==> config.mk <==
export PLATFORM = ihp-sg13g2
export DESIGN_NAME = servo_bank
export DESIGN_NICKNAME = d
export VERILOG_FILES = /design/src/rtl/servo_bank.sv
export SDC_FILE = /design/constraint.sdc
export NUM_CORES = 1
export LEC_CHECK = 0
export BUFFER_PORTS_ARGS = -buffer_cell sg13g2_buf_2
export CAP_MARGIN = 40
export CORE_AREA = 18 18 207 210
export CTS_BUF_LIST = sg13g2_buf_16
export DETAILED_ROUTE_END_ITERATION = 10
export DIE_AREA = 0 0 225 228
export PLACE_DENSITY = 0.78
export SETUP_SLACK_MARGIN = 0.05
export SYNTH_ARGS = -nofsm -noshare
export SYNTH_HDL_FRONTEND = slang
export SYNTH_SLANG_ARGS = --single-unit
==> constraint.sdc <==
create_clock -name clk -period 4.3 [get_ports clk]
set_input_delay 0.43 -clock clk [delete_from_list [all_inputs] [get_ports clk]]
set_output_delay 0.43 -clock clk [all_outputs]
set_load 0.05 [all_outputs]
==> src/rtl/servo_bank.sv <==
`default_nettype none
// ============================================================================
// servo_bank : multi-channel jog/home servo controller, shared-counter PWM
// Rev 1.0
// ============================================================================
module servo_bank #(
    parameter int N_CH       = 3,
    parameter int POS_W      = 8,
    parameter int HOME_POS   = 128,
    parameter int PERIOD_CYC = 1_000_000,
    parameter int MIN_CYC    = 50_000,
    parameter int SCALE      = 196,
    parameter int STEP_DIV   = 500_000
) (
    input  logic                                      clk,
    input  logic                                      rst,
    input  logic                                      btn_up,
    input  logic                                      btn_down,
    input  logic                                      home,
    input  logic [((N_CH > 1) ? $clog2(N_CH) : 1)-1:0] sel,
    output logic [N_CH*POS_W-1:0]                     pos,
    output logic [N_CH-1:0]                           servo_pulse,
    output logic                                      homing
);

    localparam int SEL_W  = (N_CH > 1) ? $clog2(N_CH) : 1;
    localparam int CNT_W  = $clog2(PERIOD_CYC) + 1;
    localparam int TICK_W = (STEP_DIV > 1) ? $clog2(STEP_DIV) : 1;
    localparam logic [POS_W-1:0] POS_MAX  = '1;
    localparam logic [POS_W-1:0] POS_HOME = POS_W'(HOME_POS);
    localparam logic [CNT_W-1:0] PER_LAST = CNT_W'(PERIOD_CYC - 1);
    localparam logic [TICK_W-1:0] TICK_LAST = TICK_W'(STEP_DIV - 1);

    generate
        if (MIN_CYC + ((2 ** POS_W) - 1) * SCALE >= PERIOD_CYC) begin : g_bad_params
            $error("servo_bank: MIN_CYC + (2**POS_W-1)*SCALE must be below PERIOD_CYC");
        end
    endgenerate

    typedef enum logic [0:0] {
        IDLE   = 1'b0,
        HOMING = 1'b1
    } state_t;

    state_t            state;
    logic              up_s1, up_s2, dn_s1, dn_s2;
    logic              home_s1, home_s2, home_d;
    logic              home_rise;
    logic              jog_up, jog_dn;
    logic [TICK_W-1:0] tick_cnt;
    logic              tick;
    logic [POS_W-1:0]  pos_q      [N_CH];
    logic [POS_W-1:0]  home_step  [N_CH];
    logic              all_home_next;
    logic [CNT_W-1:0]  period_cnt;
    logic [CNT_W-1:0]  width_q    [N_CH];
    logic [CNT_W-1:0]  width_new  [N_CH];

    always_ff @(posedge clk) begin
        if (rst) begin
            up_s1   <= 1'b0;
            up_s2   <= 1'b0;
            dn_s1   <= 1'b0;
            dn_s2   <= 1'b0;
            home_s1 <= 1'b0;
            home_s2 <= 1'b0;
            home_d  <= 1'b0;
        end else begin
            up_s1   <= btn_up;
            up_s2   <= up_s1;
            dn_s1   <= btn_down;
            dn_s2   <= dn_s1;
            home_s1 <= home;
            home_s2 <= home_s1;
            home_d  <= home_s2;
        end
    end

    assign home_rise = home_s2 & ~home_d;
    // Pressing both buttons together cancels out.
    assign jog_up    = up_s2 & ~dn_s2;
    assign jog_dn    = dn_s2 & ~up_s2;
    assign tick      = (tick_cnt == TICK_LAST);

    always_ff @(posedge clk) begin
        if (rst || tick) begin
            tick_cnt <= '0;
        end else begin
            tick_cnt <= tick_cnt + TICK_W'(1);
        end
    end

    always_comb begin
        all_home_next = 1'b1;
        for (int i = 0; i < N_CH; i++) begin
            home_step[i] = pos_q[i];
            if (pos_q[i] < POS_HOME) begin
                home_step[i] = pos_q[i] + 1'b1;
            end else if (pos_q[i] > POS_HOME) begin
                home_step[i] = pos_q[i] - 1'b1;
            end
            if (home_step[i] != POS_HOME) begin
                all_home_next = 1'b0;
            end
        end
    end

    always_ff @(posedge clk) begin
        if (rst) begin
            state  <= IDLE;
            homing <= 1'b0;
            for (int i = 0; i < N_CH; i++) begin
                pos_q[i] <= POS_HOME;
            end
        end else begin
            case (state)
                IDLE: begin
                    if (home_rise) begin
                        state  <= HOMING;
                        homing <= 1'b1;
                    end else if (tick) begin
                        for (int i = 0; i < N_CH; i++) begin
                            if (sel == SEL_W'(i)) begin
                                if (jog_up && (pos_q[i] != POS_MAX)) begin
                                    pos_q[i] <= pos_q[i] + 1'b1;
                                end else if (jog_dn && (pos_q[i] != '0)) begin
                                    pos_q[i] <= pos_q[i] - 1'b1;
                                end
                            end
                        end
                    end
                end
                HOMING: begin
                    if (tick) begin
                        for (int i = 0; i < N_CH; i++) begin
                            pos_q[i] <= home_step[i];
                        end
                        if (all_home_next) begin
                            state  <= IDLE;
                            homing <= 1'b0;
                        end
                    end
                end
                default: begin
                    state  <= IDLE;
                    homing <= 1'b0;
                end
            endcase
        end
    end

    always_comb begin
        pos = '0;
        for (int i = 0; i < N_CH; i++) begin
            pos[i*POS_W +: POS_W] = pos_q[i];
            width_new[i] = CNT_W'(MIN_CYC) + CNT_W'(pos_q[i]) * CNT_W'(SCALE);
        end
    end

    // Width is captured once per period so a mid-period jog never reshapes a pulse;
    // at count 0 the freshly computed width drives the first high cycle directly.
    always_ff @(posedge clk) begin
        if (rst) begin
            period_cnt  <= '0;
            servo_pulse <= '0;
            for (int i = 0; i < N_CH; i++) begin
                width_q[i] <= '0;
            end
        end else begin
            period_cnt <= (period_cnt == PER_LAST) ? '0 : period_cnt + CNT_W'(1);
            for (int i = 0; i < N_CH; i++) begin
                if (period_cnt == '0) begin
                    width_q[i]     <= width_new[i];
                    servo_pulse[i] <= (width_new[i] != '0);
                end else begin
                    servo_pulse[i] <= (period_cnt < width_q[i]);
                end
            end
        end
    end

endmodule
`default_nettype wire

# Yosys cells after proc, flatten, opt, wreduce, memory -nomap -nowiden
# Memory sizes are Yosys's and may differ from the RTL's.
# Index checks and enable logic that the tools add are counted.
[word_totals]
reg_bits = 52
ram_bits = 75
input_bits = 7
elab_cells = 172
n_memories = 2
[op_classes]
n_addsub = 11
mul = 3
order_cmp = 9
eq_ne = 13
n_mux = 86
bitwise_logic = 19
n_reduce_logical = 17
[memory_table]
columns = ["memory", "depth", "width", "read_ports", "rd_ports_with_merged_regs", "write_ports", "line", "rtl"]
rows = [
  ["width_q", 3, 17, 3, 0, 3, "56", "logic [CNT_W-1:0] width_q [N_CH];"],
  ["pos_q", 3, 8, 3, 0, 3, "52", "logic [POS_W-1:0] pos_q [N_CH];"],
]
[op_table]
columns = ["cell", "count"]
rows = [
  ["$mux 8", 15],
  ["$mux 1", 66],
  ["$lt 21x21->1", 3],
  ["$reduce_bool 21->1", 3],
  ["$add 16x16->17 const A", 3],
  ["$mux 17", 3],
  ["$ne 8x8->1 const B", 6],
  ["$mul 8x6->14 const B", 3],
  ["$add 8x1->8 const B", 3],
  ["$gt 8x8->1 const B", 3],
  ["$lt 8x8->1 const B", 3],
  ["$reduce_bool 8->1", 3],
  ["$sub 8x1->8 const B", 3],
  ["$add 21x1->21 const B", 1],
  ["$eq 21x20->1 const B", 1],
  ["$logic_not 21->1", 1],
  ["$add 19x1->19 const B", 1],
  ["$eq 19x19->1 const B", 1],
  ["$or 1x1->1", 12],
  ["$logic_and 1x1->1", 6],
  ["$ne 2x1->1 const B", 2],
  ["$not 1->1", 4],
  ["$pmux 1 s2", 2],
  ["$and 1x1->1", 3],
  ["7 further kinds", 7],
]

# Longest topological paths before layout
# Gate-level depths: netlist of run 1.
[logic_depth]
depth_word = 13
depth_mapped = 14
mapped_depth_nobuf = 10

# Worst setup path before layout of run 1
# Ideal clock, no wire load.
[synth_timing]
kind = "register to register"
startpoint = "memory pos_q[2][6], in the netlist pos_q[0][22]"
endpoint = "memory width_q[0][49] in the netlist's numbering"
setup_ns = 0.124
arrival_ns = 1.888
path_slack_ns = 2.289
path_stages_with_launch = 14
path_buffers = 3
period_less_slack_ns = 2.011
cell_sequence = "dfrbpq_1 buf_4 xnor2_1 nor2_1 a22oi_1 buf_2 or3_1 buf_2 a221oi_1 nor4_1 a221oi_1 o21ai_1 xor2_1 a21oi_1"
[synth_lines]
columns = ["element", "line"]
rows = [
  ["from (decl)", "52"],
  ["to (decl)", "56"],
]

==> results of run 1 <==
sequential cells by signal, summed over array words and instances, names as in the netlist:
name / count
dn_s1: 1
dn_s2: 1
home_d: 1
home_s1: 1
home_s2: 1
homing: 1
period_cnt: 21
pos_q: 24
servo_pulse: 3
state: 1
tick_cnt: 19
up_s1: 1
up_s2: 1
width_q: 45
path summary, 6_finish.rpt:
kind / from / end / cells after the start / slack, ps
max: pos_q[0][13] / width_q[0][32] / 12 / 1890
min: home_s1 / home_s2 / 1 / 250
max reg2reg: pos_q[0][13] / width_q[0][32] / 12 / 1890
min reg2reg: home_s1 / home_s2 / 1 / 250
area by class of cell:
cell class	instances	area share, %
multi-input cells	1221	52.8
clock inverters	7	0.169
tie cells	121	3.89
repair buffers	168	5.67
inverters	58	1.41
flip-flops and latches	121	26.2
clock buffers	49	9.83
report_power, final:
group | total, W | internal (W) | switching, W
logic | 0.000216 | 0.0000762 | 0.000140
registers | 0.00161 | 0.00158 | 0.0000290
clock network | 0.00221 | 0.00165 | 0.000553
total | 0.00403 | 0.00331 | 0.000722
stage by stage:
| stage | setup WS (ps) | hold slack, ps |
|---|---|---|
| after floorplan | 2290 | 246 |
| after global placement | 1850 | 249 |
| after detailed placement | 1810 | 250 |
| after CTS | 1930 | 244 |
| after global routing | 1640 | 255 |
| final | 1890 | 255 |
per-layer routing:
layer	GRT usage (%)	share of wire, %	up-vias
Metal5	0	0.14	-
Metal4	0.347	6.6	6
Metal3	15.8	41	509
Metal2	29.3	52	5167
Metal1	-	-	5685
worst max-delay path: stages, from the launching register on:
cell      delay, ps
dfrbpq_1        250
buf_1           190
buf_1           190
inv_1           190
nor2_2          120
a22oi_1         130
nor3_2          190
nand2_2         130
a221oi_1        280
xor2_1          230
nand3_1         190
and3_1          140
nor3_2           80
cell usage in the layout, fill, tap and decap left out, types with 49 or more instances in the layout:
master    netlist  layout
inv_1          56      63
buf_1         106     134
buf_16          0      49
tiehi           1     121
nor2_1        170     170
dfrbpq_1      121     121
o21ai_1       149     149
nand3_1        56      56
a21oi_1       140     140
nand2b_1       53      53
xnor2_1        74      74
nor3_1         77      77
nand2_1       146     146
cell families after synthesis:
| group | count (synthesis) | synth area share [%] |
|---|---|---|
| AOI/OAI and AO/OA | 384 | 19.7 |
| xor gates and xnor gates | 110 | 8.24 |
| buffers and inverters | 202 | 7.79 |
| DFF | 121 | 30.6 |
| muxes | 13 | 1.22 |
| other | 1 | 0.0374 |
| and+or+nand+nor | 714 | 32.5 |
==> impl_metrics.ini, run 1 <==
[power]
p_per_area_mw_per_mm2 = 178
finalPower_w = 0.00403
vdd_drop_max_uv = 3740
leakage_nw = 934

[clock_network]
clkSinkCount = 121
clkTransAtPathRegs_ps = 20
h-tree-depth = 5
insertion_delay_ps = 290
cts-buffers-inserted = 49
cts_tree = built
cts_setup_buffers = 0
cts-root-buf = buf_16
cts_resized = 0
cts_hold_buf = 0
clockBufferDepth = 3

[final_layout]
fillers = 1934
fin_cells = 1745
insertedDiodeCount = 0
final_area_mm2 = 0.0226
final_net_count = 1747
regArea_mm2 = 0.00593
drive_gt1_share_pct = 5.79
fin_util_pct = 63.4
area_growth_syn_to_layout_pct = 16.6
multi_input_area_mm2 = 0.0119

[global_routing]
grt_pass1_wl_um = 68400
gr-usage-all-layers_pct = 10.9
grt_pass1_vias = 10900
overflow = 0
grt_antenna_before_repair = 0
grt_max_degree = 17

[logic_synthesis]
synthTopCellsByCount = 170 x nor2_1, 149 x o21ai_1, 146 x nand2_1, 140 x a21oi_1, 121 x dfrbpq_1
synth_area_mm2 = 0.0194
syn_inst = 1545
synth_cell_types = 37
yosysSeqAreaShare_pct = 30.6
yosysMostFrequentCell = nor2_1
yosys_warnings = 1
ys_top_cells_by_area = dfrbpq_1 31%, o21ai_1 7.0%, a21oi_1 6.6%, nor2_1 6.4%, xnor2_1 5.5%
syn_area_per_cell_um2 = 12.5
synth-seq-cells = 121
dominantRegCellSynth = dfrbpq_1
yosys.area.top_type_share_pct = 30.6
netlist.top_cell.by_area = dfrbpq_1

[die]
tap_cells = 0
die-area_mm2 = 0.0513
start_util_pct = 54.4
die_width_um = 225
io_pins = 35
die_y_um = 228
placementRows = 50
core_mm2 = 0.0357

[placed_design]
hpwl_um = 32000
gp_congestion = 0.488
placed_area_mm2 = 0.0203
port-buffer-count = 34
placed_cells_incl_taps = 1689

[setup_path]
worstPathMaxFanout = 8
crit_arrival_ps = 2570
path_class = register to register
cp.required_ps = 4460
endpoint_kind = register
worstSetupStartpointType = register

[routing]
num_vias = 11400
wirelength_um = 42300
metal3_length_um = 17400
postRouteAntennaNets = 0
wl_metal4_um = 2770
drt_iter0_drc = 800
dr.pass1.iters = 4
via_per_inst = 6.51
routedWlPerCell_um = 24.3
wl_metal2_um = 22100
drc = 0

[flow_run]
maxCapViolations = 0

[sta]
hold_viol = 0
relSlewSlack_pct = 82.5
drv_fanout = 1
report.final.slew_viol_count = 0
finalCriticalPeriod_ps = 2410
tightestPinTransition_ps = 440
max_freq_mhz = 414
setup_viol = 0
setup_tns_ps = 0
rsz0062_at_grt = false
skew_ps = 8.78
fin_crit_sh_pct = 56.1

[outcome]
violations = fanout limit
status = finished with violations

[min_path]
hp-class = register to register
Note: power is estimated with default switching activity, not from simulation.
==> run 2: changes to the inputs <==
Settings changed: PLACE_DENSITY 0.78 to 0.81.
Clock period 4.3 ns to 2.1 ns, I/O delays scaled along.
==> run 2 against run 1 <==
Compared with the run above: the flow still finishes with violations (fanout limit); die area did not move; wire length rose by 5.2%; clock skew rose by 2.8 ps; utilization rose by 2.3 points; first-iteration DRC count rose by 46%; setup slack got worse by 1800 ps; critical path type unchanged; largest cell class unchanged; largest power group unchanged.
==> impl_metrics.ini, run 2 (synthesis gave the netlist of run 1 again) <==
[outcome]
status = finished with violations
violations = fanout limit

[routing]
drt_iter0_drc = 1171
postRouteAntennaNets = 0
num_vias = 12100
wl_metal4_um = 3950
highest_layer = Metal5
routedWlPerCell_um = 24.3
via_per_inst = 6.60
metal3_length_um = 18100
dr.pass1.iters = 5
wirelength_um = 44500
wl_metal2_um = 22400
drc = 0

[setup_path]
path_class = register to register
cp_num_buf_inv = 0
worstPathMaxFanout = 7
crit_slowest_cell = dfrbpq_1
worstSetupStartpointType = register
endpoint_kind = register
cp.required_ps = 2270
crit_arrival_ps = 2190
cp_cell_sequence = and4_1, nand4_1, nor3_2, and4_1, and2_1, nand2_1, nor3_2, nand4_1, xor2_1, nor2_1
cpPeakStageDelay_ps = 240
path_delay_family = simple AND/OR/NAND/NOR gates

[power]
finalPower_w = 0.00829
vdd_drop_max_uv = 11500
leakage_nw = 911
p_per_area_mw_per_mm2 = 354

[min_path]
hp-class = input pin to register

[clock_network]
cts_tree = built
clkTransAtPathRegs_ps = 20
cts-buffers-inserted = 49
cts_hold_buf = 0
h-tree-depth = 5
clockBufferDepth = 3
clkSinkCount = 121
cts-root-buf = buf_16
insertion_delay_ps = 290

[final_layout]
fillers = 1798
top_register = width_q
layout_common_cells = 194 x buf_1, 166 x nor2_1, 149 x o21ai_1
final_net_count = 1832
drive_gt1_share_pct = 8.14
multi_input_area_mm2 = 0.0120
insertedDiodeCount = 0
reg.largest.list = width_q x45, pos_q x24, period_cnt x21
area_growth_syn_to_layout_pct = 20.8
layout_commonest_cell = buf_1
largest_register_ffs = 45
fin_cells = 1830
regArea_mm2 = 0.00593

[global_routing]
overflow = 0
gr-usage-all-layers_pct = 11.2
grt_antenna_before_repair = 0
grt_pass1_vias = 11200
grt_pass1_wl_um = 69700
grt_max_degree = 17

[placed_design]
gp_congestion = 0.520
hpwl_um = 32100
placed_cells_incl_taps = 1746
port-buffer-count = 34
dpl_worst_slack_ps = 64.5

[sta]
report.final.slew_viol_count = 0
whs_ps = 77.6
hold_viol = 0
tightestPinTransition_ps = 363
fin_crit_sh_pct = 96.4
setup_viol = 0
rsz0062_at_grt = true
setup_tns_ps = 0
finalCriticalPeriod_ps = 2020
skew_ps = 11.6
finalWorstSetupSlack_ps = 75.3
max_freq_mhz = 494
drv_fanout = 1
relSlewSlack_pct = 85.5

[die]
io_pins = 35
placementRows = 50
tap_cells = 0
die-area_mm2 = 0.0513
die_y_um = 228
die_width_um = 225
start_util_pct = 54.4
core_mm2 = 0.0357

[flow_run]
maxCapViolations = 0
==> run 2: cell count changes in the layout (fill, tap and decap cells not counted), sizes merged <==
cell / before / now
buf: 217 / 302
==> run 2: final cells by class <==
type                            instances  share of cell area [%]
Clock buffer                           49                    9.49
Clock inverter                          7                   0.163
Inverter                               58                    1.36
Multi-Input combinational cell       1221                    51.4
Sequential cell                       121                    25.3
Tie cell                              121                    3.75
Timing Repair Buffer                  253                    8.45
==> run 2: where the power goes <==
group	total (W)	internal (W)	switching [W]
clock	0.00454	0.00338	0.00115
combinational	0.000456	0.000166	0.000289
sequential	0.00330	0.00324	0.0000597
==> run 2: worst reg2reg max path: stages, from the launching register on <==
cell	delay (ps)
dfrbpq_1	240
and4_1	220
nand4_1	230
nor3_2	200
and4_1	230
and2_1	140
nand2_1	130
nor3_2	190
nand4_1	150
xor2_1	130
nor2_1	50
==> run 2: layer usage <==
layer	track usage (%)	up-vias
Metal5	0	-
Metal1	-	5852
Metal4	0.659	19
Metal2	29.8	5501
Metal3	16.0	715
==> run 2: what timing repair did <==
item / in CTS / in global routing
endpoints found under the setup margin: 1 / 45
resized for setup: 2 / 30
pin swaps: 0 / 27
setup buffers: 0 / 28
==> run 2: per-stage QoR <==
stage / util (%) / area [um^2]
after detailed placement: 58.4 / 20800
after floorplan: - / 20300
final: 65.7 / 23400
after CTS: 64.7 / 23100
after global placement: 58.4 / 20800
after global routing: 65.7 / 23400
==> run 2: path summary, 6_finish.rpt <==
check / start / end / slack (ps) / depth (start not counted)
worst max register to register: period_cnt[2] / period_cnt[19] / 80 / 10
worst max-delay path: period_cnt[2] / period_cnt[19] / 80 / 10
worst min register to register: home_s1 / home_s2 / 250 / 1
worst min-delay path: rst / dn_s1 / 80 / 2
